File: src/rtl/rv32i_pkg.sv
// Shared RV32I opcode/funct3 constants and the decode payload type,
// used by the decode stage and the ALU.
package rv32i_pkg;

    localparam logic [6:0] OPC_OP     = 7'b0110011;
    localparam logic [6:0] OPC_OP_IMM = 7'b0010011;

    typedef enum logic [2:0] {
        F3_ADD  = 3'b000,
        F3_SLL  = 3'b001,
        F3_SLT  = 3'b010,
        F3_SLTU = 3'b011,
        F3_XOR  = 3'b100,
        F3_SRL  = 3'b101,
        F3_OR   = 3'b110,
        F3_AND  = 3'b111
    } funct3_e;

    typedef struct packed {
        logic [2:0]  funct3;
        logic        mod;
        logic        immediate;
        logic [31:0] val1;
        logic [31:0] val2;
        logic [4:0]  rd;
        logic        illegal;
    } id_payload_t;

    function automatic logic signed [31:0] imm_i_sext(input logic [31:0] instr);
        return {{20{instr[31]}}, instr[31:20]};
    endfunction

endpackage

File: src/rtl/regfile.sv
// 32-entry register file: two asynchronous read ports, one synchronous write
// port, synchronous clear. x0 always reads as zero and ignores writes.
module regfile #(
    parameter int DATA_W = 32
) (
    input  logic              clk,
    input  logic              rst,
    input  logic              i_we,
    input  logic [4:0]        i_waddr,
    input  logic [DATA_W-1:0] i_wdata,
    input  logic [4:0]        i_raddr1,
    input  logic [4:0]        i_raddr2,
    output logic [DATA_W-1:0] o_rdata1,
    output logic [DATA_W-1:0] o_rdata2
);

    logic [DATA_W-1:0] r_mem [32];

    always_ff @(posedge clk) begin
        if (rst) begin
            for (int i = 0; i < 32; i++) begin
                r_mem[i] <= '0;
            end
        end else if (i_we && (i_waddr != 5'd0)) begin
            r_mem[i_waddr] <= i_wdata;
        end
    end

    assign o_rdata1 = (i_raddr1 == 5'd0) ? '0 : r_mem[i_raddr1];
    assign o_rdata2 = (i_raddr2 == 5'd0) ? '0 : r_mem[i_raddr2];

endmodule

File: src/rtl/id_stage.sv
// RV32I decode stage: register read, OP/OP-IMM decode, single-entry payload register.
// Optional RV32I_WB_BYPASS_EN forwards a same-cycle write-back onto the source operands.
module id_stage
    import rv32i_pkg::*;
(
    input  logic        clk,
    input  logic        rst,
    input  logic        if_valid,
    output logic        if_ready,
    input  logic [31:0] if_instr,
    output logic        ex_valid,
    input  logic        ex_ready,
    output logic [2:0]  ex_funct3,
    output logic        ex_mod,
    output logic        ex_immediate,
    output logic [31:0] ex_val1,
    output logic [31:0] ex_val2,
    output logic [4:0]  ex_rd,
    output logic        ex_illegal,
    input  logic        wb_en,
    input  logic [4:0]  wb_rd,
    input  logic [31:0] wb_data
);

    localparam int DATA_W = 32;

    logic [6:0]        w_opcode;
    logic [4:0]        w_rs1;
    logic [4:0]        w_rs2;
    logic [2:0]        w_f3;
    logic [DATA_W-1:0] w_rf_rd1;
    logic [DATA_W-1:0] w_rf_rd2;
    logic [DATA_W-1:0] w_op1;
    logic [DATA_W-1:0] w_op2;
    logic              w_capture;
    id_payload_t       w_dec;

    logic              r_vld_p1;
    id_payload_t       r_pl_p1;

    assign w_opcode = if_instr[6:0];
    assign w_rs1    = if_instr[19:15];
    assign w_rs2    = if_instr[24:20];
    assign w_f3     = if_instr[14:12];

    regfile #(.DATA_W(DATA_W)) u_regfile (
        .clk      (clk),
        .rst      (rst),
        .i_we     (wb_en),
        .i_waddr  (wb_rd),
        .i_wdata  (wb_data),
        .i_raddr1 (w_rs1),
        .i_raddr2 (w_rs2),
        .o_rdata1 (w_rf_rd1),
        .o_rdata2 (w_rf_rd2)
    );

`ifdef RV32I_WB_BYPASS_EN
    assign w_op1 = (wb_en && (wb_rd != 5'd0) && (wb_rd == w_rs1)) ? wb_data : w_rf_rd1;
    assign w_op2 = (wb_en && (wb_rd != 5'd0) && (wb_rd == w_rs2)) ? wb_data : w_rf_rd2;
`else
    assign w_op1 = w_rf_rd1;
    assign w_op2 = w_rf_rd2;
`endif

    // Stage p0: combinational decode of the fetched word
    always_comb begin
        w_dec = '0;
        case (w_opcode)
            OPC_OP: begin
                w_dec.funct3 = w_f3;
                w_dec.rd     = if_instr[11:7];
                w_dec.val1   = w_op1;
                w_dec.val2   = w_op2;
                w_dec.mod    = if_instr[30];
            end
            OPC_OP_IMM: begin
                w_dec.funct3    = w_f3;
                w_dec.rd        = if_instr[11:7];
                w_dec.immediate = 1'b1;
                w_dec.val1      = w_op1;
                if ((w_f3 == F3_SLL) || (w_f3 == F3_SRL)) begin
                    w_dec.val2 = {27'b0, if_instr[24:20]};
                    w_dec.mod  = (w_f3 == F3_SRL) ? if_instr[30] : 1'b0;
                end else begin
                    w_dec.val2 = imm_i_sext(if_instr);
                end
            end
            default: begin
                w_dec.illegal = 1'b1;
            end
        endcase
    end

    assign if_ready  = !r_vld_p1 || ex_ready;
    assign w_capture = if_valid && if_ready;

    // Stage p1: payload register, held untouched while the ALU stalls
    always_ff @(posedge clk) begin
        if (rst) begin
            r_vld_p1 <= 1'b0;
            r_pl_p1  <= '0;
        end else if (w_capture) begin
            r_vld_p1 <= 1'b1;
            r_pl_p1  <= w_dec;
        end else if (ex_ready) begin
            r_vld_p1 <= 1'b0;
        end
    end

    assign ex_valid     = r_vld_p1;
    assign ex_funct3    = r_pl_p1.funct3;
    assign ex_mod       = r_pl_p1.mod;
    assign ex_immediate = r_pl_p1.immediate;
    assign ex_val1      = r_pl_p1.val1;
    assign ex_val2      = r_pl_p1.val2;
    assign ex_rd        = r_pl_p1.rd;
    assign ex_illegal   = r_pl_p1.illegal;

endmodule

File: config.mk
export PLATFORM = ihp-sg13g2
export DESIGN_NAME = id_stage
export DESIGN_NICKNAME = d
export VERILOG_FILES = /design/src/rtl/rv32i_pkg.sv /design/src/rtl/regfile.sv /design/src/rtl/id_stage.sv
export SDC_FILE = /design/constraint.sdc
export NUM_CORES = 2
export LEC_CHECK = 0
export BUFFER_PORTS_ARGS = -buffer_cell sg13g2_buf_2
export CORE_MARGIN = 20
export CORE_UTILIZATION = 60
export CTS_CLUSTER_SIZE = 5
export DETAILED_ROUTE_END_ITERATION = 6
export PLACE_DENSITY = 0.78
export SLEW_MARGIN = 20
export SYNTH_ARGS = -nofsm -noshare
export SYNTH_HDL_FRONTEND = slang
export SYNTH_SLANG_ARGS = --single-unit
File: constraint.sdc
create_clock -name clk -period 3.5 [get_ports clk]
set_input_delay 0 -clock clk [delete_from_list [all_inputs] [get_ports clk]]
set_output_delay 0 -clock clk [all_outputs]
set_load 0.02 [all_outputs]
## Yosys cells after proc, flatten, opt, wreduce, memory -nomap -nowiden

Memories as Yosys holds them, arrays and structs flattened.
Cells that the tools add are included.

| storage, ports and cells | value |
|---|---|
| register bits after elaboration | 76 |
| bits in writable memories | 1024 |
| input bits | 74 |
| output and inout port bits | 77 |
| word-level logic and storage cells | 43 |
| memories | 1 |

Memory list:

| memory | depth | bits a word | read ports | clocked after memory_dff | write ports | RTL line | source |
|---|---|---|---|---|---|---|---|
| u_regfile.r_mem | 32 | 32 | 2 | 0 | 32 | regfile.sv:17 | `logic [DATA_W-1:0] r_mem [32];` |

| operators by class | value |
|---|---|
| equal/unequal tests | 4 |
| muxes and demuxes | 19 |
| reductions and logical operators | 11 |

Operators by type and width:

| kind | number |
|---|---|
| case mux 69 bit (2 select lines) | 1 |
| two-way mux 32 bit | 4 |
| OR reduction 32 bit | 1 |
| two-way mux 1 bit | 12 |
| zero test 5 bit | 2 |
| case mux 4 bit (2 select lines) | 1 |
| == test 7 x 5 -> 1 bit (second input constant) | 1 |
| == test 7 x 6 -> 1 bit (second input constant) | 1 |
| two-way mux 5 bit | 1 |
| nonzero test 5 bit | 1 |
| == test 3 x 1 -> 1 bit (second input constant) | 1 |
| == test 3 bit (second input constant) | 1 |
| logical AND 1 bit | 2 |
| logical OR 1 bit | 2 |
| nonzero test 2 bit | 1 |
| OR reduction 2 bit | 1 |
| zero test 1 bit | 1 |

## Longest topological paths before layout

| logic depth | value |
|---|---|
| depth after elaboration | 7 |
| depth in mapped cells | 11 |
| mapped depth without buffers | 6 |

## By module

From an unflattened synthesis, not the netlist that was laid out.

| second synthesis, totals | value |
|---|---|
| cell total of the unflattened synthesis | 6116 |
| area total of the unflattened synthesis | 119282.6 um2 |

By module, submodules not included:

| module | times used | cells each | area each (um2) | seq. area each (um2) |
|---|---|---|---|---|
| regfile | 1 | 5746 | 112917.9 | 48596.9 |
| id_stage | 1 | 370 | 6364.7 | 3723.1 |

## Least setup slack after synthesis

OpenSTA, ideal clock, no wires.

| timing | value |
|---|---|
| path type | reg-to-reg |
| start | register r_vld_p1 (netlist: ex_valid) |
| end | register r_pl_p1 (netlist bit ex_val1[10]) |
| library setup time | 117 ps |
| arrival | 1134 ps |
| data required time | 3383 ps |
| path slack | 2249 ps |
| stages on the path, launching flop included | 10 |
| path buffers | 4 |
| clock period less this slack | 1251 ps |
| path through | dfrbpq_1 nand2b_1 buf_2 nand2_1 buf_2 or4_1 buf_4 buf_4 nor4_1 a21o_1 |

| on the way | value |
|---|---|
| word-level cells in the longest chain between the ends | 3 |

RTL lines:

| what | RTL line | source |
|---|---|---|
| start: declaration | id_stage.sv:38 | `logic r_vld_p1;` |
| start signal: assignment | id_stage.sv:101 | `r_vld_p1 <= 1'b0;` |
| start signal: assignment | id_stage.sv:104 | `r_vld_p1 <= 1'b1;` |
| start signal: assignment | id_stage.sv:107 | `r_vld_p1 <= 1'b0;` |
| zero test 1 bit | id_stage.sv:95 | `assign if_ready = !r_vld_p1 \|\| ex_ready;` |
| logical OR 1 bit | id_stage.sv:95 |  |
| via if_ready | id_stage.sv:9 | `output logic if_ready,` |
| logical AND 1 bit | id_stage.sv:96 | `assign w_capture = if_valid && if_ready;` |
| end signal: assignment | id_stage.sv:105 | `r_pl_p1 <= w_dec;` |
| end: declaration | id_stage.sv:39 | `id_payload_t r_pl_p1;` |

The timed path passes the listed nets, and every way through them passes these cells.
A chain may end at the register's enable or synchronous reset.

==> impl_metrics.py <==
metrics = {
    "cells_and_area": {
        "commonest_non_fill_non_tap_cell_in_the_layout": "sg13g2_nand2_1",
        "nNetsFinal": 8046,
        "layoutNonFillerInstCount": 7982,
        "mostFrequentLayoutCells": "2084 x sg13g2_nand2_1, 1069 x sg13g2_o21ai_1, 1068 x sg13g2_dfrbpq_1, 1068 x sg13g2_tiehi, 862 x sg13g2_buf_1",
        "final_cell_area_um2": 133300,
        "filler_cell_count": 7594,
        "area_delta_synth_final_pct": 19.08,
        "drive_gt1_frac": 0.06277,
    },
    "synth": {
        "number_of_warning_messages_in_the_yosys_log": 1,
        "synthesis.instances": 6199,
        "post_synth_design_cell_area_um2": 111900,
        "syn_avg_cell_area_um2": 18.05,
        "ys_seq_area_frac": 0.4675,
        "synthDominantAreaCellType": "sg13g2_dfrbpq_1",
        "post_synth_main_area_contributors": "sg13g2_dfrbpq_1 47%, sg13g2_mux4_1 16%, sg13g2_nand2_1 14%, sg13g2_o21ai_1 8.7%, sg13g2_buf_4 2.4%",
        "synth_top_cell_area_share": 0.4675,
        "synth.ff_latch_count": 1068,
        "ys_types": 36,
    },
    "floorplan": {
        "floorplan.io_pins": 151,
        "floorplan.initialDensity": 0.6072,
        "core.rowCount": 113,
        "core_area_um2": 184300,
        "floorplan_die_area_um2": 222700,
        "tap_cells": 0,
        "die_w_um": 471.9,
        "die_h_um": 471.9,
    },
    "placement": {
        "place_inst": 7640,
        "gpl.final_weighted_congestion": 0.5641,
        "place_area_um2": 119800,
        "dp_hpwl_mm": 240.7,
        "port_buffers": 150,
    },
    "critical_path": {
        "cp_data_required_time_ps": 3790,
        "critical_path.startpoint_type": "input pin",
        "critical_path_peak_fanout": 8,
        "critPathArrivalTime_ps": 2870,
        "crit_family": "simple AND/OR/NAND/NOR gates",
        "reg2reg_setup_slack_ps": 1300,
        "critical-path-slowest-cell": "sg13g2_nor2_1",
        "reg2reg_depth": 6,
        "max_stage_delay_ps": 730,
        "critical_path.cell_chain": "dlygate4sd3_1 > buf_2 > nor2b_1 > nor2b_1 > nand3_1 > nor2_1 > buf_1 > buf_1 > nand2_1 > o21ai_1",
        "cp-end-kind": "register",
        "timing.critical_path.depth": 10,
        "timing.critical_path.buf_inv": 4,
        "crit_path_class": "in2reg",
    },
    "detailed_routing": {
        "detailedRoute.firstPassIterationCount": 6,
        "detail_route.iter0.violations": 5668,
        "detail-route-antenna-nets": 0,
        "post_dr_vias_cell": 7.046,
        "avgRoutedWirePerCell_um": 40.09,
        "drc_errors": 0,
        "wirelength_mm": 320.0,
        "via_count": 56240,
    },
    "global_routing": {
        "number_of_global_route_vias_before_repair": 52090,
        "grt_first_pass_wirelength_mm": 451.4,
        "antenna_found_initial": 9,
        "grt_overflow_total": 0,
        "grt_max_degree": 17,
        "track_usage": 0.1802,
    },
    "power_and_ir_drop": {
        "worst_ir_drop_vdd_v": 0.02289,
        "power_per_cell_area_nw_per_um2": 260.1,
        "power.leakage_uw": 4.134,
        "power.total_uw": 34670,
    },
    "cts": {
        "clk_path_buf_depth": 4,
        "postCtsResizedCells": 0,
        "worst_setup_hold_path_clk_slew_ps": 20,
        "clock_tree_from_tritoncts": "done",
        "clk_sinks": 1068,
        "tritoncts.num_buffers": 263,
        "clk_latency_ps": 440,
        "cts_htree_levels": 5,
        "cts.root.buffer_cell": "sg13g2_buf_16",
    },
    "outcome": {
        "violations": "max-fanout violations",
        "outcome": "finished, violations left",
    },
    "timing": {
        "max_slew_margin": 0.5604,
        "finClkSkew_ps": 19.85,
        "rsz0062_at_grt": "no",
        "worst_pin_slew_ps": 1102,
        "final-max-slew-violation-count": 0,
        "timing.fmax_mhz": 387.6,
        "final_hold_viol_count": 0,
        "drv_fanout": 1,
        "final_min_period_over_clock_period": 0.7372,
        "setup_total_negative_slack_ps": 0,
        "setup_viol": 0,
        "post-route-min-period_ps": 2580,
    },
    "min_path": {
        "worst_hold_path_type": "in2reg",
        "min_delay_path_depth": 5,
    },
    "job": {
        "cap_violations": 0,
    },
}
==> where the power goes <==
group          switching (uW)  internal [uW]
registers                58.9          16700
logic                    1080            839
clock network            4700          11300
==> state kept, by name (all words and copies together) (netlist names) <==
name             flops
u_regfile.r_mem    992
ex_val1             32
ex_val2             32
ex_rd                5
ex_funct3            3
ex_illegal           1
ex_immediate         1
ex_mod               1
ex_valid             1
==> synthesized netlist by cell type <==
library cell,instances
sg13g2_nor2_2,2
sg13g2_mux2_1,139
sg13g2_and3_2,1
sg13g2_a22oi_1,98
sg13g2_nand2b_1,33
sg13g2_mux4_1,459
sg13g2_or4_1,3
sg13g2_nor2_1,125
sg13g2_nor3_1,30
sg13g2_a21oi_1,73
sg13g2_nand3_1,46
sg13g2_nor4_1,30
sg13g2_and2_1,18
sg13g2_a21o_1,22
sg13g2_o21ai_1,1069
sg13g2_nand4_1,15
sg13g2_nand3b_1,5
sg13g2_nor4_2,1
sg13g2_buf_4,188
sg13g2_inv_2,2
sg13g2_nand2_1,2084
sg13g2_inv_4,1
sg13g2_inv_1,41
sg13g2_or3_1,7
sg13g2_nand2_2,2
sg13g2_buf_8,87
sg13g2_a221oi_1,64
sg13g2_and3_1,5
sg13g2_tiehi,1
sg13g2_nor3_2,4
sg13g2_buf_1,269
sg13g2_dfrbpq_1,1068
sg13g2_nand2b_2,1
sg13g2_or2_1,21
sg13g2_buf_2,157
sg13g2_nor2b_1,28
==> final timing paths <==
kind	startpoint	endpoint
hold / removal	wb_rd[4]	u_regfile.r_mem[28][9]
setup reg to reg	ex_valid	ex_val2[2]
setup / recovery	rst	u_regfile.r_mem[24][23]
hold reg to reg	ex_val1[15]	ex_val1[15]
==> layer usage <==
metal,routed length [um],GRT usage,share of wire,up-vias
Metal3,136600,0.2774,0.43,4149
Metal4,39560,0.03270,0.12,168
Metal1,-,-,-,25380
Metal5,2292,0.001972,0.0072,-
Metal2,141600,0.4260,0.44,26540
==> logic make-up after synthesis <==
| family | share of synthesized area |
|---|---|
| AOI/OAI and AO/OA | 0.1129 |
| and+or+nand+nor | 0.1656 |
| DFF | 0.4675 |
| other | 0.00006485 |
| muxes | 0.1788 |
| buffers and inverters | 0.07511 |
==> per-stage QoR <==
step | util | hold WS, ps | setup slack (ps)
after global routing | 0.7230 | 50.23 | 958.3
after detailed placement | 0.6499 | 187.4 | 1076
after floorplan | - | 103.3 | 2249
after CTS | 0.7230 | 1.106 | 1151
after global placement | 0.6499 | 180.6 | 1190
final | 0.7230 | 117.0 | 919.8
==> worst register-to-register path, delay by kind of cell, from the launching register on <==
kind	cells	stage delay, ps
AOI/OAI and AO/OA	1	170
DFF	1	170
and+or+nand+nor	5	1700
==> area by class of cell <==
| cell class | instances | area, um2 | share of cell area |
|---|---|---|---|
| sequential | 1068 | 52320 | 0.3926 |
| multi-input combinational | 4385 | 51180 | 0.3840 |
| clock buffer | 273 | 12380 | 0.09292 |
| timing repair buffer | 1142 | 9373 | 0.07033 |
| tie | 1068 | 7751 | 0.05816 |
| inverter | 44 | 248.6 | 0.001865 |
| clock inverter | 1 | 7.258 | 0.00005446 |
| antenna | 1 | 5.443 | 0.00004084 |
==> timing repair <==
action	4_1_cts	5_1_grt
hold buffers	67	0
endpoints found under the hold margin	545	0
setup buffers	0	0
(Power assumes the default switching activity.)
